This design was run with modified .lib files in place of the original ASAP7 PDK's. Gate delays, capacitances and power were changed (see the excerpt below), so these are not the results of the original ASAP7. The PDK's .lef, .gds and wire RC files are unchanged.

===== config.mk =====
export PLATFORM = asap7
export DESIGN_NAME = op_request_encoder
export DESIGN_NICKNAME = d
export VERILOG_FILES = /design/src/rtl/op_request_encoder.sv
export SDC_FILE = /design/constraint.sdc
export NUM_CORES = 1
export LEC_CHECK = 0
export ABC_AREA = 1
export ABC_CLOCK_PERIOD_IN_PS = 550
export BUFFER_PORTS_ARGS = -buffer_cell BUFx3_ASAP7_75t_R
export CORE_ASPECT_RATIO = 2
export CORE_UTILIZATION = 40
export CORNER = TC
export DETAILED_ROUTE_END_ITERATION = 8
export PLACE_DENSITY = 0.58
export RECOVER_POWER = 25
export SLEW_MARGIN = 20
export SYNTH_ARGS = -nofsm -noshare
export SYNTH_HDL_FRONTEND = slang
export SYNTH_SLANG_ARGS = --single-unit
export TC_NLDM_LIB_FILES = /design/modified/asap7sc7p5t_AO_RVT_TT_nldm_211120.lib /design/modified/asap7sc7p5t_INVBUF_RVT_TT_nldm_220122.lib /design/modified/asap7sc7p5t_OA_RVT_TT_nldm_211120.lib /design/modified/asap7sc7p5t_SIMPLE_RVT_TT_nldm_211120.lib /design/modified/asap7sc7p5t_SEQ_RVT_TT_nldm_220123.lib
export TNS_END_PERCENT = 30

===== constraint.sdc =====
# times in ps, capacitances in fF
create_clock -name clk -period 550 [get_ports clk]
set_input_delay 82.5 -clock clk [delete_from_list [all_inputs] [get_ports clk]]
set_output_delay 82.5 -clock clk [all_outputs]
set_load 1 [all_outputs]

===== src/rtl/op_request_encoder.sv =====
// Round-robin encoder: collects operation requests and issues one 3-bit opcode
// at a time under a valid/ready handshake. Unsupported requests are flagged and counted.
module op_request_encoder (
  input  logic        clk,
  input  logic        rst,
  input  logic [11:0] Req,
  input  logic        Opcode_Ready,
  output logic [2:0]  Opcode,
  output logic        Opcode_Valid,
  output logic [7:0]  Pending,
  output logic        Busy,
  output logic        Unsupported_Err,
  output logic [3:0]  Err_Count
);
  localparam int NUM_OPS = 8;
  localparam logic [0:0] IDLE  = 1'b0;
  localparam logic [0:0] ISSUE = 1'b1;

  logic [0:0]         state;
  logic [2:0]         last_grant;
  logic [2:0]         grant_idx;
  logic [2:0]         cand;
  logic               grant_found;
  logic               grant_en;
  logic [NUM_OPS-1:0] grant_mask;
  logic               unsup;

  // First set Pending bit at or after last_grant+1, wrapping; the 3-bit add does the mod 8.
  always_comb begin
    grant_found = 1'b0;
    grant_idx   = 3'd0;
    cand        = 3'd0;
    for (int i = 1; i <= NUM_OPS; i++) begin
      cand = last_grant + 3'(i);
      if (!grant_found && Pending[cand]) begin
        grant_found = 1'b1;
        grant_idx   = cand;
      end
    end
  end

  // In ISSUE a new grant only happens on the same edge the current opcode is accepted.
  assign grant_en   = grant_found && (state == IDLE || Opcode_Ready);
  assign grant_mask = grant_en ? (NUM_OPS'(1) << grant_idx) : '0;
  assign unsup      = |Req[11:8];
  assign Busy       = Opcode_Valid | (|Pending);

  always_ff @(posedge clk) begin
    if (rst) begin
      state           <= IDLE;
      Pending         <= '0;
      Opcode          <= 3'd0;
      Opcode_Valid    <= 1'b0;
      Unsupported_Err <= 1'b0;
      Err_Count       <= 4'd0;
      last_grant      <= 3'd7;
    end else begin
      Pending         <= (Pending & ~grant_mask) | Req[7:0];
      Unsupported_Err <= unsup;
      if (unsup && Err_Count != 4'hF)
        Err_Count <= Err_Count + 4'd1;
      if (grant_en) begin
        Opcode       <= grant_idx;
        last_grant   <= grant_idx;
        Opcode_Valid <= 1'b1;
        state        <= ISSUE;
      end else if (state == ISSUE && Opcode_Ready) begin
        Opcode_Valid <= 1'b0;
        state        <= IDLE;
      end
    end
  end
endmodule


===== asap7_excerpts/config.mk =====
# From asap7/config.mk (excerpt)
# A value set with ?= is a default, which the design's own settings replace.
export DONT_USE_CELLS          = *x1p*_ASAP7* *xp*_ASAP7*
export DONT_USE_CELLS          += SDF* ICG*
export PLACE_DENSITY ?= 0.60
export MIN_ROUTING_LAYER       ?= M2
export MIN_CLK_ROUTING_LAYER   ?= M4
export MAX_ROUTING_LAYER       ?= M7

===== asap7_excerpts/tech.lef =====
# From asap7/lef/asap7_tech_1x_201209.lef (excerpt)
LAYER M2
  TYPE ROUTING ;
  DIRECTION HORIZONTAL ;
  WIDTH 0.018 ;
  PITCH 0.045 0.036 ;
END M2
LAYER M3
  TYPE ROUTING ;
  DIRECTION VERTICAL ;
  PITCH 0.036 ;
  WIDTH 0.018 ;
END M3
LAYER M4
  TYPE ROUTING ;
  DIRECTION HORIZONTAL ;
  PITCH 0.048 ;
  WIDTH 0.024 ;
END M4
LAYER M5
  TYPE ROUTING ;
  DIRECTION VERTICAL ;
  PITCH 0.048 ;
  WIDTH 0.024 ;
END M5
LAYER M6
  TYPE ROUTING ;
  DIRECTION HORIZONTAL ;
  PITCH 0.064 ;
  WIDTH 0.032 ;
END M6
LAYER M7
  TYPE ROUTING ;
  DIRECTION VERTICAL ;
  PITCH 0.064 ;
  WIDTH 0.032 ;
  TYPE ROUTING ;
  DIRECTION VERTICAL ;
END M7
# From asap7/lef/asap7sc7p5t_28_R_1x_220121a.lef (excerpt)
SITE asap7sc7p5t
  CLASS CORE ;
  SIZE 0.054 BY 0.270 ;
END asap7sc7p5t

===== asap7_excerpts/setRC.tcl =====
# From asap7/setRC.tcl (excerpt)
# kohm/um and fF/um, for estimates until the routed wires are extracted.
set_layer_rc -layer M2 -resistance 4.62311E-02 -capacitance 1.84542E-01
set_layer_rc -layer M3 -resistance 3.63251E-02 -capacitance 1.53955E-01
set_layer_rc -layer M4 -resistance 2.03083E-02 -capacitance 1.89434E-01
set_layer_rc -layer M5 -resistance 1.93005E-02 -capacitance 1.71593E-01
set_layer_rc -layer M6 -resistance 1.18619E-02 -capacitance 1.76146E-01
set_layer_rc -layer M7 -resistance 1.25311E-02 -capacitance 1.47030E-01
set_wire_rc -signal -resistance 3.23151E-02 -capacitance 1.73323E-01
set_wire_rc -clock -resistance 5.13971E-02 -capacitance 1.44549E-01

===== asap7_excerpts/modified/cells.lib =====
/* modified .lib: these are not the original PDK's values */
/* An excerpt, not the whole library; the values are the modified ones that the flow read. It holds,
   for a selection of cell families, the type with the most instances after synthesis (run 1). Some
   cells of the worst setup path after layout (run 1) are included. Delay tables are given for some
   arcs of that path, cut to the rows and columns near its slews and loads. The other tables are
   samples, cut to their first index points. Units and nominal conditions, the same in each file,
   are given once. Everything else is left out. */
/* /design/modified/asap7sc7p5t_AO_RVT_TT_nldm_211120.lib (modified) */
library (asap7sc7p5t_AO_RVT_TT_nldm_211120) {
  delay_model : table_lookup;
  capacitive_load_unit (1,ff);
  leakage_power_unit : "1pW";
  time_unit : "1ps";
  voltage_unit : "1V";
  nom_voltage : 0.7;
  lu_table_template (delay_template_7x7_x1) {
    variable_1 : input_net_transition;
    variable_2 : total_output_net_capacitance;
  }
  cell (AO21x1_ASAP7_75t_R) {
    area : 0.08748;
    leakage_power () {
      value : 232.959;
    }
    pin (Y) {
      direction : output;
      function : "(A1 * A2) + (B)";
      max_capacitance : 46.08;
      timing () {
        related_pin : "A1";
        timing_sense : positive_unate;
        timing_type : combinational;
        cell_rise (delay_template_7x7_x1) {
          index_1 ("5, 10, 20");
          index_2 ("0.72, 1.44");
          values ( \
            "26.9256, 32.2104", \
            "28.7147, 33.997", \
            "32.0011, 37.289" \
          );
        }
      }
    }
    pin (A1) {
      direction : input;
      capacitance : 0.795116;
    }
    pin (A2) {
      direction : input;
      capacitance : 0.815129;
    }
    pin (B) {
      direction : input;
      capacitance : 0.816154;
    }
  }
}
/* /design/modified/asap7sc7p5t_INVBUF_RVT_TT_nldm_220122.lib (modified) */
library (asap7sc7p5t_INVBUF_RVT_TT_nldm_211120) {
  lu_table_template (delay_template_7x7_x1) {
    variable_1 : input_net_transition;
    variable_2 : total_output_net_capacitance;
  }
  cell (BUFx2_ASAP7_75t_R) {
    area : 0.0729;
    leakage_power () {
      value : 236.017;
    }
    pin (Y) {
      direction : output;
      function : "A";
      max_capacitance : 92.16;
    }
    pin (A) {
      direction : input;
      capacitance : 0.486194;
    }
  }
  cell (BUFx6f_ASAP7_75t_R) {
    area : 0.1458;
    pin (Y) {
      direction : output;
      function : "A";
      max_capacitance : 184.32;
      timing () {
        related_pin : "A";
        timing_sense : positive_unate;
        timing_type : combinational;
        cell_fall (delay_template_7x7_x1) {
          index_1 ("20, 40, 80");
          index_2 ("5.76, 11.52, 23.04");
          values ( \
            "31.9313, 37.0555, 46.175", \
            "40.2591, 45.5614, 54.7556", \
            "51.8341, 57.3576, 66.79" \
          );
        }
      }
    }
    pin (A) {
      direction : input;
      capacitance : 1.09461;
    }
  }
  cell (INVx1_ASAP7_75t_R) {
    area : 0.04374;
    leakage_power () {
      value : 94.1322;
    }
    pin (Y) {
      direction : output;
      function : "!A";
      max_capacitance : 46.08;
      timing () {
        related_pin : "A";
        timing_sense : negative_unate;
        timing_type : combinational;
        cell_rise (delay_template_7x7_x1) {
          index_1 ("20, 40");
          index_2 ("1.44, 2.88, 5.76");
          values ( \
            "13.2837, 18.4132, 28.238", \
            "18.0078, 24.5654, 34.7669" \
          );
        }
      }
    }
    pin (A) {
      direction : input;
      capacitance : 0.725316;
    }
  }
}
/* /design/modified/asap7sc7p5t_OA_RVT_TT_nldm_211120.lib (modified) */
library (asap7sc7p5t_OA_RVT_TT_nldm_211120) {
  lu_table_template (delay_template_7x7_x1) {
    variable_1 : input_net_transition;
    variable_2 : total_output_net_capacitance;
  }
  cell (OA21x2_ASAP7_75t_R) {
    area : 0.10206;
    leakage_power () {
      value : 268.511;
    }
    pin (Y) {
      direction : output;
      function : "(A1 * B) + (A2 * B)";
      max_capacitance : 92.16;
      timing () {
        related_pin : "A1";
        timing_sense : positive_unate;
        timing_type : combinational;
        cell_rise (delay_template_7x7_x1) {
          index_1 ("5, 10");
          index_2 ("1.44, 2.88, 5.76");
          values ( \
            "33.6558, 39.5403, 49.7538", \
            "36.0826, 41.963, 52.1638" \
          );
        }
      }
    }
    pin (A1) {
      direction : input;
      capacitance : 0.521403;
    }
    pin (A2) {
      direction : input;
      capacitance : 0.549798;
    }
    pin (B) {
      direction : input;
      capacitance : 0.538295;
    }
  }
}
/* /design/modified/asap7sc7p5t_SIMPLE_RVT_TT_nldm_211120.lib (modified) */
library (asap7sc7p5t_SIMPLE_RVT_TT_nldm_211120) {
  lu_table_template (delay_template_7x7_x1) {
    variable_1 : input_net_transition;
    variable_2 : total_output_net_capacitance;
  }
  power_lut_template (power_template_7x7_x1) {
    variable_1 : input_transition_time;
    variable_2 : total_output_net_capacitance;
  }
  cell (AND2x2_ASAP7_75t_R) {
    area : 0.08748;
    leakage_power () {
      value : 259.13;
    }
    pin (Y) {
      direction : output;
      function : "(A * B)";
      max_capacitance : 92.16;
      timing () {
        related_pin : "A";
        timing_sense : positive_unate;
        timing_type : combinational;
        cell_rise (delay_template_7x7_x1) {
          index_1 ("5, 10");
          index_2 ("1.44, 2.88");
          values ( \
            "30.021, 35.5569", \
            "31.8924, 37.4116" \
          );
        }
      }
    }
    pin (A) {
      direction : input;
      capacitance : 0.550992;
    }
    pin (B) {
      direction : input;
      capacitance : 0.600007;
    }
  }
  cell (NAND2x1_ASAP7_75t_R) {
    area : 0.08748;
    leakage_power () {
      value : 123.168;
    }
    pin (Y) {
      direction : output;
      function : "(!A) + (!B)";
      max_capacitance : 46.08;
      internal_power () {
        related_pin : "B";
        rise_power (power_template_7x7_x1) {
          index_1 ("5, 10");
          index_2 ("0.72, 1.44");
          values ( \
            "0.242369, 0.25201", \
            "0.232834, 0.240388" \
          );
        }
      }
    }
    pin (A) {
      direction : input;
      capacitance : 0.950576;
    }
    pin (B) {
      direction : input;
      capacitance : 0.950718;
    }
  }
  cell (NAND2x2_ASAP7_75t_R) {
    area : 0.1458;
    pin (Y) {
      direction : output;
      function : "(!A) + (!B)";
      max_capacitance : 92.16;
      timing () {
        related_pin : "A";
        timing_sense : negative_unate;
        timing_type : combinational;
        cell_rise (delay_template_7x7_x1) {
          index_1 ("10, 20, 40");
          index_2 ("1.44, 2.88, 5.76, 11.52");
          values ( \
            "14.5218, 18.1454, 25.2769, 39.1722", \
            "18.9318, 22.6149, 29.6884, 43.6175", \
            "25.6404, 30.5929, 38.8242, 52.8997" \
          );
        }
      }
    }
    pin (A) {
      direction : input;
      capacitance : 1.84517;
    }
    pin (B) {
      direction : input;
      capacitance : 1.95794;
    }
  }
  cell (NOR2x1_ASAP7_75t_R) {
    area : 0.08748;
    leakage_power () {
      value : 143.61;
    }
    pin (Y) {
      direction : output;
      function : "(!A * !B)";
      max_capacitance : 46.08;
      internal_power () {
        related_pin : "B";
        rise_power (power_template_7x7_x1) {
          index_1 ("5, 10");
          index_2 ("0.72, 1.44, 2.88");
          values ( \
            "0.250889, 0.255806, 0.259339", \
            "0.242935, 0.250501, 0.2526" \
          );
        }
      }
    }
    pin (A) {
      direction : input;
      capacitance : 1.36185;
    }
    pin (B) {
      direction : input;
      capacitance : 1.38336;
    }
  }
  cell (NOR2x2_ASAP7_75t_R) {
    area : 0.1458;
    pin (Y) {
      direction : output;
      function : "(!A * !B)";
      max_capacitance : 92.16;
      timing () {
        related_pin : "B";
        timing_sense : negative_unate;
        timing_type : combinational;
        cell_fall (delay_template_7x7_x1) {
          index_1 ("20, 40");
          index_2 ("1.44, 2.88, 5.76");
          values ( \
            "11.5677, 14.6461, 19.6163", \
            "15.1097, 19.3467, 25.8159" \
          );
        }
      }
    }
    pin (A) {
      direction : input;
      capacitance : 2.62587;
    }
    pin (B) {
      direction : input;
      capacitance : 2.78913;
    }
  }
  cell (OR3x1_ASAP7_75t_R) {
    area : 0.08748;
    leakage_power () {
      value : 151.143;
    }
    pin (Y) {
      direction : output;
      function : "(A) + (B) + (C)";
      max_capacitance : 46.08;
      timing () {
        related_pin : "A";
        timing_sense : positive_unate;
        timing_type : combinational;
        cell_rise (delay_template_7x7_x1) {
          index_1 ("5, 10, 20");
          index_2 ("0.72, 1.44");
          values ( \
            "19.1588, 23.5656", \
            "21.5718, 25.9703", \
            "25.7118, 30.1209" \
          );
        }
      }
    }
    pin (A) {
      direction : input;
      capacitance : 0.615169;
    }
    pin (B) {
      direction : input;
      capacitance : 0.575184;
    }
    pin (C) {
      direction : input;
      capacitance : 0.575482;
    }
  }
  cell (XOR2x2_ASAP7_75t_R) {
    area : 0.16038;
    leakage_power () {
      value : 581.487;
    }
    pin (Y) {
      direction : output;
      function : "(A * !B) + (!A * B)";
      max_capacitance : 92.16;
      timing () {
        related_pin : "A";
        timing_sense : positive_unate;
        timing_type : combinational;
        when : "!B";
        cell_rise (delay_template_7x7_x1) {
          index_1 ("5, 10, 20");
          index_2 ("1.44, 2.88, 5.76");
          values ( \
            "35.6119, 41.6515, 52.0024", \
            "37.4768, 43.5123, 53.863", \
            "40.9347, 46.942, 57.2567" \
          );
        }
      }
    }
    pin (A) {
      direction : input;
      capacitance : 0.856378;
    }
    pin (B) {
      direction : input;
      capacitance : 0.903989;
    }
  }
}
/* /design/modified/asap7sc7p5t_SEQ_RVT_TT_nldm_220123.lib (modified) */
library (asap7sc7p5t_SEQ_RVT_TT_nldm_220123) {
  lu_table_template (delay_template_7x7) {
    variable_1 : input_net_transition;
    variable_2 : total_output_net_capacitance;
  }
  power_lut_template (passive_power_template_7x1) {
    variable_1 : input_transition_time;
  }
  cell (DFFHQNx1_ASAP7_75t_R) {
    area : 0.2916;
    leakage_power () {
      value : 411.229;
    }
    pin (QN) {
      direction : output;
      function : "IQN";
      max_capacitance : 46.08;
      timing () {
        related_pin : "CLK";
        timing_sense : non_unate;
        timing_type : rising_edge;
        cell_fall (delay_template_7x7) {
          index_1 ("10, 20, 40");
          index_2 ("0.72, 1.44, 2.88");
          values ( \
            "57.0337, 63.3635, 73.4266", \
            "60.9921, 67.3237, 77.3847", \
            "67.8136, 74.1354, 84.1943" \
          );
        }
      }
    }
    pin (CLK) {
      direction : input;
      capacitance : 0.517462;
      internal_power () {
        when : "(!D * !QN)";
        fall_power (passive_power_template_7x1) {
          index_1 ("5, 10, 20");
          values ( \
            "0.625482, 0.621741, 0.615312" \
          );
        }
      }
    }
    pin (D) {
      direction : input;
      capacitance : 0.609116;
    }
    ff (IQN,IQNN) {
      clocked_on : "CLK";
      next_state : "!D";
    }
  }
}

The following results are with the modified .lib, not the original.
---- Word level (Yosys, flattened, before mapping) ----
Cells that the tools add are included.
storage, ports and cells
  flip-flop bits (word level) ............. 20
  input port bits ......................... 15
  output and inout bits ................... 18
  word-level logic and storage cells ...... 85
cells by class
  add/subtract/negate cells ............... 8
  order comparisons ....................... 8
  equal/unequal tests ..................... 1
  shift-type cells ........................ 1
  mux-type cells .......................... 35
  bitwise gates (word level) .............. 5
  reductions and logical operators ........ 21
operators with widths
  cell                                                                   number
  3-bit by 4-bit < comparator with 1-bit output (second input constant)  8
  1-bit binary-select mux with 3-bit select                              8
  3-bit two-way mux                                                      8
  1-bit two-way mux                                                      18
  3-bit adder (second input constant)                                    4
  1-bit logical AND                                                      10
  8-bit AND                                                              1
  8-bit two-way mux                                                      1
  8-bit NOT                                                              1
  8-bit bitwise OR                                                       1
  8-bit OR reduction                                                     1
  1-bit by 3-bit << shifter with 8-bit output (first input constant)     1
  1-bit zero test                                                        7
  3-bit by 2-bit adder with 3-bit output (second input constant)         2
  4-bit by 1-bit adder with 4-bit output (second input constant)         1
  4-bit != test (second input constant)                                  1
  4-bit OR reduction                                                     1
  3-bit by 1-bit adder with 3-bit output (second input constant)         1
  2-bit nonzero test                                                     1
  1-bit logical OR                                                       1
  1-bit NOT                                                              1
  1-bit bitwise OR                                                       1

---- Longest topological paths before layout ----
Gate-level depths: netlist (run 1).
  depth after elaboration ................. 30
  gate-level depth with buffers ........... 21
  mapped depth without buffers ............ 20

---- Worst setup path after synthesis (run 1) ----
Ideal clock, no wire load.
  path kind ............................... register to register
  start point ............................. register last_grant[0]
  end point ............................... register Pending[5]
  library setup time ...................... 25.6 ps
  arrival ................................. 606.3 ps
  data required time ...................... 524.4 ps
  slack ................................... -81.9 ps
  stages on the path, launching flop included .. 20
  path buffers ............................ 2
  period minus slack after synthesis ...... 631.9 ps
  path through ............................ DFFHQNx1 -> BUFx12f -> BUFx12f -> NOR3x1 -> NOR2x1 -> INVx1 -> NAND3x1 -> NAND2x2 -> NOR2x1 -> NAND2x2 -> NOR2x2 -> NAND2x2 -> NOR2x2 -> NAND3x1 -> NAND2x1 -> NAND2x2 -> NOR3x1 -> NOR2x1 -> NOR2x1 -> NOR2x1
between the ends
  word-level cells in the longest chain between the ends .. 30
  elaborated cells between the ends (all ways) .. 59
  classes of those cells .................. add/sub: 7; shift: 1; mux: 33; bitwise: 3; reduce/logical: 15
RTL lines
  element                                                                           RTL line  text
  start: declaration                                                                20        logic [2:0] last_grant;
  start signal: assignment                                                          64        last_grant <= grant_idx;
  3-bit by 1-bit adder with 3-bit output                                            34        cand = last_grant + 3'(i);
  1-bit binary-select mux with 3-bit select                                         35        if (!grant_found && Pending[cand]) begin
  1-bit two-way mux (implied by the code)                                           35
  1-bit two-way mux                                                                 35
  1-bit zero test                                                                   35
  1-bit logical AND                                                                 35
  1-bit two-way mux                                                                 35
  1-bit zero test                                                                   35
  [14 not listed]                                                                   -
  1-bit zero test                                                                   35
  1-bit logical AND                                                                 35
  3-bit two-way mux or 1-bit two-way mux (tied branches)                            35
  1-bit by 3-bit << shifter with 8-bit output or 1-bit logical AND (tied branches)  44, 43
  8-bit two-way mux *                                                               44        assign grant_mask = grant_en ? (NUM_OPS'(1) << grant_idx) : '0;
  8-bit NOT *                                                                       58        Pending <= (Pending & ~grant_mask) | Req[7:0];
  8-bit AND *                                                                       58
  8-bit bitwise OR *                                                                58
  end signal: assignment                                                            58
  end: declaration                                                                  10        output logic [7:0] Pending,
Every way passes the cells marked *; elsewhere a longest branch is shown, timed or not. The select of a mux whose other input is x is not followed.
A chain may end at the register's enable or synchronous reset.

---- The excerpt's cells in the synthesized netlist (run 1) ----
instances and area
  cell type         number  total area (µm²)
  NOR2x1            79      6.911
  NAND2x1           67      5.861
  INVx1             52      2.274
  DFFHQNx1          20      5.832
  NAND2x2           13      1.895
  OA21x2            8       0.816
  NOR2x2            7       1.021
  AO21x1            7       0.612
  BUFx2             5       0.364
  AND2x2            4       0.350
  BUFx6f            2       0.292
  OR3x1             2       0.175
  XOR2x2            1       0.160
  other types (14)  69      10.745
  total             336     37.310

---- Slew, load and delay along the final worst setup path (run 1) ----
Loads are pin plus wire capacitance. Wire resistance can move a delay away from a plain table lookup.
launch
  path kind ............................... register to output
  launch clock arrival .................... 71.6 ps
arcs
  cell type  pins       edge in and out  input wire delay (ps)  slew at the input (ps)  fanout  output load (fF)  cell delay (ps)  output arrival (ps)
  DFFHQNx1   CLK -> QN  rise -> fall     0.0                    30.4                    2       2.08              75.3             146.9
  BUFx6f     A -> Y     fall -> fall     0.1                    36.4                    7       10.17             42.2             189.2
  NAND2x2    A -> Y     fall -> rise     1.2                    24.9                    3       4.55              28.7             219.1
  INVx2      A -> Y     rise -> fall     0.4                    35.5                    2       3.88              16.0             235.5
  NAND2x1    B -> Y     fall -> rise     0.2                    19.1                    1       1.00              17.4             253.1
  NAND2x1    B -> Y     rise -> fall     0.1                    25.5                    3       2.75              22.6             275.7
  INVx1      A -> Y     fall -> rise     0.2                    28.9                    2       1.98              17.4             293.3
  NAND3x1    A -> Y     rise -> fall     0.2                    21.6                    1       2.03              18.7             312.2
  NAND2x2    B -> Y     fall -> rise     0.2                    25.7                    2       1.78              18.9             331.3
  BUFx6f     A -> Y     rise -> rise     0.1                    22.7                    1       3.66              28.6             360.0
  NOR3x2     A -> Y     rise -> fall     0.2                    13.6                    2       3.39              14.7             374.9
  NAND2x2    B -> Y     fall -> rise     0.4                    27.0                    2       3.48              24.4             399.7
  NOR2x2     B -> Y     rise -> fall     0.3                    32.8                    2       3.14              18.0             417.9
  NAND2x2    A -> Y     fall -> rise     0.6                    19.3                    2       4.63              26.5             445.0
  NOR3x2     A -> Y     rise -> fall     0.3                    37.7                    2       1.65              17.0             462.4
  NAND2x1    B -> Y     fall -> rise     0.1                    25.8                    1       0.58              16.8             479.3
  BUFx3      A -> Y     rise -> rise     0.0                    25.5                    1       1.16              29.0             508.4
end of the path
  arrival ................................. 508.5 ps
  data required time ...................... 467.5 ps
  slack ................................... -41.0 ps

The following results are with the modified .lib, not the original.
==> out/results.ini, run 1 <==
[sta]
rsz0062_at_grt=yes
period_needed_ps=591
drv_slew=0
max_freq_mhz=1690
max-slew-margin-rel_pct=65.8
setup_viol=15
tns_ps=-423
worstMarginPinSlew_ps=109
hold_violations=0
clock_skew_ps=3.27
post-route-period-util_pct=107
hold_ws_ps=28.3
setup_slack_ps=-41.0

[layout]
fillers=533
syn2layout_area_growth_pct=38.2
drive_gt1_share_pct=38.8
post-route-util_pct=56.6
fin_nets=476
antenna_cells=0
multi_input_area_um2=28.0
fin_cells=559
register_area_um2=5.83

[clock_tree]
cts.sinks=20
cts_tree=built
cts_buffers=3
cts_hold_buf=0
cts-root-buf=BUFx4
htreeDepth=1
clock_path_buffers=2
path_clk_slew_ps=30
clk_latency_ps=72

[setup_path]
crit_path_cell_trace=BUFx6f -> NAND2x2 -> INVx2 -> NAND2x1 -> NAND2x1 -> INVx1 -> NAND3x1 -> NAND2x2 -> BUFx6f -> NOR3x2 -> NAND2x2 -> NOR2x2 -> NAND2x2 -> NOR3x2 -> NAND2x1 -> BUFx3
slowest_stage=DFFHQNx1
endpoint_kind=output port
crit_path_frequent_cell=NAND2x2
cp-start-kind=flip-flop
max_stage_delay_ps=75
path_class=flip-flop to output port
crit_family=simple AND/OR/NAND/NOR gates
cp.required_ps=468
critical_path_arrival_ps=508
critical_path_buf_inv_count=5
critPathMaxFanout=7

[routing]
topRoutingLayerUsed=M5
wl_m2_um=278
dr_wl_m3_um=459
via_count=2846
routed_wl_um=784
drtIter0Drc=36
drc=0
ant_nets=0
via_per_inst=5.09
first_pass_iters=2
m4_length_um=30
wl_per_cell_um=1.40

[job]
max_cap_violations=0

[placed_design]
dpl.cell_count=544
gp_congestion=0.541
hpwl_um=690
port_buffers=32

[floorplan]
num_io_pins=33
die_w_um=8.83
die_height_um=15.7
dieArea_um2=138
core_um2=91.1
initial_core_util_pct=40.9
num_rows=50

[grt]
grt_pass1_vias=2953
grt_max_degree=14
grt_pass1_wl_mm=1.33
gr-total-overflow=0
grt.total_usage_pct=7.40

[yosys]
synth.top_cells.by_area=NOR2x1 19%, NAND2x1 16%, DFFHQNx1 16%, NOR3x1 11%, NAND3x1 11%
ys_seq_area_share_pct=15.6
yosysTopAreaCell=NOR2x1
synth_seq_cells=20
avgSynthCellArea_um2=0.111
yosys_warnings=1
ys_top_cells_by_count=79 x NOR2x1, 67 x NAND2x1, 52 x INVx1
syn_nets=351
synth_cells=336
synth_top_cell_area_share_pct=18.5
yosysUniqueCellTypes=27
ys_async_sr_fraction_pct=0
yosysMostFrequentCell=NOR2x1
ys.flop_type=DFFHQNx1
syn_area_um2=37.3

[worst_hold_path]
hp-class=input pin to flip-flop

[outcome]
status=complete, but fails checks
violations=negative setup slack

-- layout make-up --
type                    count  share of cell area, %
inverters                  55                   4.81
repair buffers            130                   23.3
flip-flops and latches     20                   11.3
well taps                 100                   5.65
multi-input cells         251                   54.3
clock buffers               3                  0.594
-- metrics by stage --
stage | area [µm²] | worst slack [ps]
floorplan | 37.3 | -81.9
global placement | 49.9 | -33.0
detailed placement | 49.9 | -37.5
CTS | 51.3 | -41.1
global route | 51.6 | -61.2
finish | 51.6 | -41.0
-- per-layer routing --
metal / GRT usage (%) / vias up
M4: 1.38 / 20
M1: - / 1273
M6: 0 / 0
M2: 14.3 / 1482
M5: 1.42 / 0
M3: 17.9 / 71
M7: 0 / -
-- final timing paths --
| kind | start | end | cells past startpoint | slack (ps) |
|---|---|---|---|---|
| max reg2reg | last_grant[0] | Pending[0] | 22 | -37 |
| min | Req[6] | Pending[6] | 3 | 28 |
| max | last_grant[0] | Busy | 16 | -41 |
| min reg2reg | Err_Count[1] | Err_Count[1] | 1 | 86 |
-- tightest hold or removal path, delay by kind of cell --
kind / cells / cell delay [ps]
AND/OR/NAND/NOR: 2 / 20
buffers and inverters: 1 / 19
-- cells by family after synthesis --
logic type	synth area share, %
flops	15.6
compound gates	6.41
simple gates	67.4
buf+inv	10.1
xor+xnor	0.430
-- flip-flops by register name (all words and copies together), names as in the netlist --
signal / flops
Opcode: 3
Pending: 8
last_grant: 3
state: 1
Unsupported_Err: 1
Err_Count: 4
-- what timing repair did --
action	CTS	global route
resized for setup	6	2
setup buffers	9	2
pin swaps	15	12
setup endpoints to repair	16	16
hold endpoints to repair	0	0
gates cloned	1	0
-- cell usage in the layout (no fill, tap or decap), types with 7 or more instances in the layout --
cell and count:
BUFx6f 12, NAND2x2 15, DFFHQNx1 20, BUFx3 115, NOR3x1 26, NOR2x2 10, INVx1 51, AO21x1 7
NAND2x1 65, NAND3x1 25, OA21x2 8, NOR2x1 76
Power of run 1 is left out: the tool's default activity adds up to more than one toggle a clock period on the data nets, which glitch-free logic cannot reach.
==> run 2, diff against run 1 <==
--- a/config.mk
+++ b/config.mk
@@ -5,14 +5,13 @@
 export SDC_FILE = /design/constraint.sdc
 export NUM_CORES = 1
 export LEC_CHECK = 0
-export ABC_AREA = 1
 export ABC_CLOCK_PERIOD_IN_PS = 550
 export BUFFER_PORTS_ARGS = -buffer_cell BUFx3_ASAP7_75t_R
 export CORE_ASPECT_RATIO = 2
 export CORE_UTILIZATION = 40
 export CORNER = TC
 export DETAILED_ROUTE_END_ITERATION = 8
-export PLACE_DENSITY = 0.58
+export PLACE_DENSITY = 0.6
 export RECOVER_POWER = 25
 export SLEW_MARGIN = 20
 export SYNTH_ARGS = -nofsm -noshare
The following results are with the modified .lib, not the original.
==> run 2 against run 1 <==
Net effect:
- the flow still finishes with violations (negative setup slack)
- highest routed layer unchanged
- non-clock buffer count decreased by 34
- register-to-register slack got worse by 150 ps
- clock-buffer cell count unchanged
- sequential share of layout area grew 5.6 points
- critical path type is now flip-flop to flip-flop
- largest cell class unchanged
==> out/results.ini, run 2 <==
[outcome]
status=complete, but fails checks
violations=negative setup slack

[setup_path]
crit_family=compound AO/OA/AOI/OAI gates
cp-start-kind=flip-flop
max_stage_delay_ps=93  ; +18 ps
crit_path_frequent_cell=OA211x2
crit_path_cell_trace=BUFx6f -> NAND2x2 -> OA211x2 -> OR3x1 -> AO221x2 -> BUFx3 -> OR3x1 -> OA211x2 -> OA211x2 -> OR4x1 -> OR5x1 -> OA211x2
critPathMaxFanout=7  ; unchanged
critical_path_depth=12  ; -4
critical_path_buf_inv_count=2  ; -3
cp.required_ps=621  ; +153 ps
slowest_stage=DFFHQNx1
endpoint_kind=flip-flop
critical_path_arrival_ps=811  ; +302 ps
path_class=flip-flop to flip-flop
r2r.worst_path.cells=12  ; -45%

[clock_tree]
cts_tree=built
cts-root-buf=BUFx4
cts_buffers=3  ; unchanged
path_clk_slew_ps=33  ; +3 ps
clk_latency_ps=74  ; +2 ps
clock_path_buffers=2  ; unchanged
htreeDepth=1  ; unchanged
cts.sinks=20  ; unchanged
cts_hold_buf=0  ; unchanged

[layout]
register_area_um2=5.83  ; unchanged
fin_cells=374  ; -33%
final_cell_mix=88 x BUFx3, 26 x OA211x2, 24 x INVx1, 20 x DFFHQNx1, 19 x OA21x2
multi_input_area_um2=16.2  ; -42%
syn2layout_area_growth_pct=43.6
antenna_cells=0  ; unchanged
final_common_cell=BUFx3
fin_nets=310  ; -35%
regMostFlops=Pending
largest_reg_flops=8  ; unchanged
drive_gt1_share_pct=62.9  ; +24 points
fillers=364  ; -32%
final_area_um2=34.5  ; -33%
reg.largest.list=Pending (8), Err_Count (4)

[worst_hold_path]
hp-class=input pin to flip-flop
hold_path_depth=2  ; -1

[sta]
setup_viol=15  ; unchanged
tns_ps=-2460  ; -2037 ps
setup_slack_ps=-190  ; -149 ps
max_freq_mhz=1350  ; -20%
drv_slew=0  ; unchanged
rsz0062_at_grt=yes
period_needed_ps=740  ; +149 ps
post-route-period-util_pct=135  ; +27 points
worstMarginPinSlew_ps=83.5  ; -26.0 ps
max-slew-margin-rel_pct=73.9  ; +8.1 points
clock_skew_ps=3.48  ; +0.216 ps
hold_violations=0  ; unchanged

[floorplan]
initial_core_util_pct=40.8  ; -0.15 points
dieArea_um2=96.9  ; -30%
num_rows=40  ; -20%
die_w_um=7.48  ; -15%
num_io_pins=33  ; unchanged
die_height_um=13.0  ; -17%
core_um2=58.9  ; -35%

[routing]
wl_per_cell_um=1.69  ; +20%
via_per_inst=5.82  ; +14%
drtIter0Drc=32  ; -11%
first_pass_iters=3  ; +1
drc=0  ; unchanged
routed_wl_um=631  ; -20%
ant_nets=0  ; unchanged
via_count=2175  ; -24%

[grt]
grt_max_degree=16  ; +2
grt_pass1_wl_um=986  ; -26%
grt_pass1_vias=2272  ; -23%
gr-total-overflow=0  ; unchanged
grt.total_usage_pct=8.13  ; +0.73 points

[yosys]
yosysTopAreaCell=DFFHQNx1
synth_seq_cells=20  ; unchanged
avgSynthCellArea_um2=0.116  ; +4.0%
ys_async_sr_fraction_pct=0  ; unchanged
synth_cells=208  ; -38%
ys.flop_type=DFFHQNx1
ys_seq_area_share_pct=24.3  ; +8.6 points
synth_top_cell_area_share_pct=24.3  ; +5.7 points
syn_nets=223  ; -36%
syn_area_um2=24.0  ; -36%
synth.top_cells.by_area=DFFHQNx1 24%, OA211x2 13%, OA21x2 8.1%, OR3x1 6.6%, NAND2x1 5.5%
yosysMostFrequentCell=OA211x2
yosys_warnings=1  ; unchanged
yosysUniqueCellTypes=28  ; +3.7%
ys_top_cells_by_count=26 x OA211x2, 25 x INVx1, 20 x DFFHQNx1

[placed_design]
hpwl_um=547  ; -21%
gp_congestion=0.583  ; +7.7%
postPlaceCellArea_um2=33.2  ; -33%
port_buffers=32  ; unchanged
dpl.cell_count=361  ; -34%

[job]
max_cap_violations=0  ; unchanged

-- run 2: changes by cell type in the layout (fill, tap and decap cells not counted), moves of 8 or more --
| cell | change |
|---|---|
| BUFx3 | -27 |
| BUFx6f | -8 |
| INVx1 | -27 |
| NAND2x1 | -55 |
| NAND2x2 | -10 |
| NAND3x1 | -25 |
| NOR2x1 | -67 |
| NOR2x2 | -9 |
| NOR3x1 | -26 |
| OA211x2 | +25 |
| OA21x2 | +11 |
| OR2x2 | +9 |
| OR3x1 | +16 |
-- run 2: path summary, 6_finish.rpt --
kind	from	to	slack [ps]
worst max-delay path	last_grant[1]	Pending[6]	-190
worst min-delay path	rst	Opcode[1]	28
worst max register to register	last_grant[1]	Pending[6]	-190
worst min register to register	Err_Count[3]	Err_Count[3]	84
-- run 2: what timing repair did --
item	4_1_cts	5_1_grt
pin swaps	8	4
setup endpoints to repair	15	15
setup buffers	4	3
cloned	2	0
resized for setup	4	1
-- run 2: metal layers --
metal | wire, µm | GRT usage [%] | vias up
M4 | 30 | 1.54 | 34
M1 | - | - | 903
M6 | 0 | 0 | 0
M5 | 44 | 4.75 | 0
M2 | 152 | 9.72 | 1148
M3 | 403 | 22.4 | 90
M7 | 0 | 0 | -
-- run 2: area by class of cell --
| cell class | count | share of cell area, % |
|---|---|---|
| clock buffer | 3 | 0.888 |
| timing repair buffer | 96 | 24.9 |
| clock inverter | 1 | 0.211 |
| multi-input combinational | 148 | 47.0 |
| tap | 80 | 6.76 |
| inverter | 26 | 3.38 |
| sequential | 20 | 16.9 |
-- run 2: cell families after synthesis --
kind of cell	synth area share [%]
flip-flops	24.3
XOR/XNOR	4.00
AND/OR/NAND/NOR	25.7
buffers and inverters	9.77
AO/OA/AOI/OAI	36.3
-- run 2: through the flow --
| stage | hold WS, ps | worst slack [ps] | utilization, % |
|---|---|---|---|
| after floorplan | 78.6 | -218 | - |
| final | 28.4 | -190 | 58.6 |
| after global routing | 26.0 | -202 | 58.6 |
| after CTS | 27.3 | -188 | 58.1 |
| after detailed placement | 85.2 | -186 | 56.3 |
| after global placement | 83.2 | -187 | 56.3 |
-- run 2: worst register-to-register path, stage by stage, from the launching register on --
cell and delay (ps):
DFFHQNx1 93, BUFx6f 46, NAND2x2 13, OA211x2 67, OR3x1 54, AO221x2 66
BUFx3 34, OR3x1 40, OA211x2 64, OA211x2 59, OR4x1 71, OR5x1 67
OA211x2 64
Power of run 2 is left out for the same reason.
==> run 3, diff against run 2 <==
--- a/config.mk
+++ b/config.mk
@@ -5,13 +5,13 @@
 export SDC_FILE = /design/constraint.sdc
 export NUM_CORES = 1
 export LEC_CHECK = 0
-export ABC_CLOCK_PERIOD_IN_PS = 550
+export ABC_CLOCK_PERIOD_IN_PS = 690
 export BUFFER_PORTS_ARGS = -buffer_cell BUFx3_ASAP7_75t_R
 export CORE_ASPECT_RATIO = 2
 export CORE_UTILIZATION = 40
 export CORNER = TC
 export DETAILED_ROUTE_END_ITERATION = 8
-export PLACE_DENSITY = 0.6
+export PLACE_DENSITY = 0.58
 export RECOVER_POWER = 25
 export SLEW_MARGIN = 20
 export SYNTH_ARGS = -nofsm -noshare
==> constraint.sdc (replaced) <==
# times in ps, capacitances in fF
create_clock -name clk -period 690 [get_ports clk]
set_input_delay 103.5 -clock clk [delete_from_list [all_inputs] [get_ports clk]]
set_output_delay 103.5 -clock clk [all_outputs]
set_load 1 [all_outputs]
The following results are with the modified .lib, not the original.
==> run 3 against run 2 <==
Net effect:
- the flow still finishes with violations (negative setup slack)
- register-to-register slack gained 140 ps
- non-clock buffer count decreased by 13
- clock-buffer cell count unchanged
- first-iteration DRC count increased by 13%
- sequential cell count is the same
- critical endpoint unchanged
==> out/results.ini, run 3 (synthesis results as in run 2) <==
[outcome]
status=complete, but fails checks
violations=negative setup slack

[layout]
fin_cells=360  ; -3.7%
reg.largest.list=Pending (8), Err_Count (4)
final_area_um2=33.1  ; -4.0%
antenna_cells=0  ; unchanged
fin_nets=297  ; -4.2%
syn2layout_area_growth_pct=37.8
regMostFlops=Pending
final_cell_mix=76 x BUFx3, 26 x OA211x2, 25 x INVx1, 20 x DFFHQNx1, 19 x OA21x2
drive_gt1_share_pct=59.6  ; -3.3 points
largest_reg_flops=8  ; unchanged
post-route-util_pct=56.2  ; -2.4 points
final_common_cell=BUFx3

[floorplan]
dieArea_um2=96.9  ; unchanged
core_um2=58.9  ; unchanged
num_rows=40  ; unchanged
die_w_um=7.48  ; unchanged
num_io_pins=33  ; unchanged
die_height_um=13.0  ; unchanged
initial_core_util_pct=40.8  ; unchanged

[sta]
max_freq_mhz=1350  ; +0.28%
worstMarginPinSlew_ps=84.7  ; +1.16 ps
period_needed_ps=738  ; -2.06 ps
post-route-period-util_pct=107  ; -28 points
hold_ws_ps=55.4  ; +27.0 ps
hold_violations=0  ; unchanged
setup_viol=8  ; -7
drv_slew=0  ; unchanged
setup_slack_ps=-48.1  ; +142 ps
clock_skew_ps=3.06  ; -0.422 ps
max-slew-margin-rel_pct=73.5  ; -0.36 points
rsz0062_at_grt=yes

[routing]
first_pass_iters=4  ; +1
routed_wl_um=579  ; -8.2%
via_count=2074  ; -4.6%
ant_nets=0  ; unchanged
via_per_inst=5.76  ; -0.94%
drtIter0Drc=36  ; +13%
wl_per_cell_um=1.61  ; -4.7%
drc=0  ; unchanged

[grt]
grt_pass1_wl_um=901  ; -8.6%
grt_max_degree=16  ; unchanged
gr-total-overflow=0  ; unchanged
grt.total_usage_pct=7.42  ; -0.70 points
grt_pass1_vias=2114  ; -7.0%

[setup_path]
reg2reg_from=last_grant[1]
cp-start-kind=flip-flop
critical_path_arrival_ps=809  ; -2 ps
endpoint_kind=flip-flop
critPathMaxFanout=15  ; +8
r2r.worst_path.cells=12  ; unchanged
timing.rr.end=Pending[6]
rrSetupSlack_ps=-48  ; +142 ps
path_class=flip-flop to flip-flop
cp.required_ps=761  ; +141 ps

[worst_hold_path]
min_to=Opcode[1]
min_from=rst
hp-class=input pin to flip-flop
hold_path_depth=2  ; unchanged

[clock_tree]
cts_buffers=3  ; unchanged
cts_tree=built
clk_latency_ps=72  ; about the same
htreeDepth=1  ; unchanged
path_clk_slew_ps=30  ; -3 ps
cts-root-buf=BUFx4
clock_path_buffers=2  ; unchanged
cts.sinks=20  ; unchanged

[placed_design]
gp_congestion=0.555  ; -4.8%
dpl.cell_count=356  ; -1.4%
port_buffers=32  ; unchanged
hpwl_um=518  ; -5.2%
postPlaceCellArea_um2=32.6  ; -1.7%

[job]
max_cap_violations=0  ; unchanged

==> run 3: routing by layer <==
layer / track usage, % / up-vias / wire length [µm]
M6: 0 / 0 / 0
M5: 2.76 / 0 / 22
M7: 0 / - / 0
M2: 9.25 / 1095 / 151
M4: 1.33 / 31 / 24
M1: - / 876 / -
M3: 21.4 / 72 / 380
==> run 3: layout make-up <==
type	count	area, µm²
multi-input combinational	148	16.0
tap	80	2.33
inverter	26	1.15
clock buffer	3	0.306
sequential	20	5.83
fill	370	25.8
timing repair buffer	83	7.45
==> run 3: stage by stage <==
| step | setup slack, ps | setup TNS, ps |
|---|---|---|
| 5_1_grt | -60.8 | -429 |
| 3_5_place_dp | -50.4 | -347 |
| 4_1_cts | -44.1 | -264 |
| 3_3_place_gp | -51.0 | -355 |
| 2_1_floorplan | -78.3 | -311 |
| 6_report | -48.1 | -291 |
==> run 3: critical path: stages (launching register included) <==
cell	delay (ps)
DFFHQNx1	82
BUFx6f	46
NAND2x1	16
OA211x2	66
OR3x1	51
AO221x2	67
BUFx3	34
OR3x1	41
OA211x2	64
OA211x2	56
OR4x2	86
OR5x1	65
OA211x2	61
==> run 3: worst max path at each step <==
stage,from,endpoint,cells past startpoint
detailed placement,last_grant[1],Pending[6],12
global placement,last_grant[1],Pending[6],12
floorplan,last_grant[1],Pending[6],13
finish,last_grant[1],Pending[6],12
CTS,last_grant[1],Pending[6],12
global route,last_grant[1],Pending[6],12
==> run 3: timing repair <==
item                       CTS  global route
gates resized for setup      2             0
setup endpoints to repair    9            12
pin swaps                    1             7
hold endpoints to repair     0             0
hold buffers                 0             0
setup buffers                1             0
Power of run 3 is left out for the same reason.
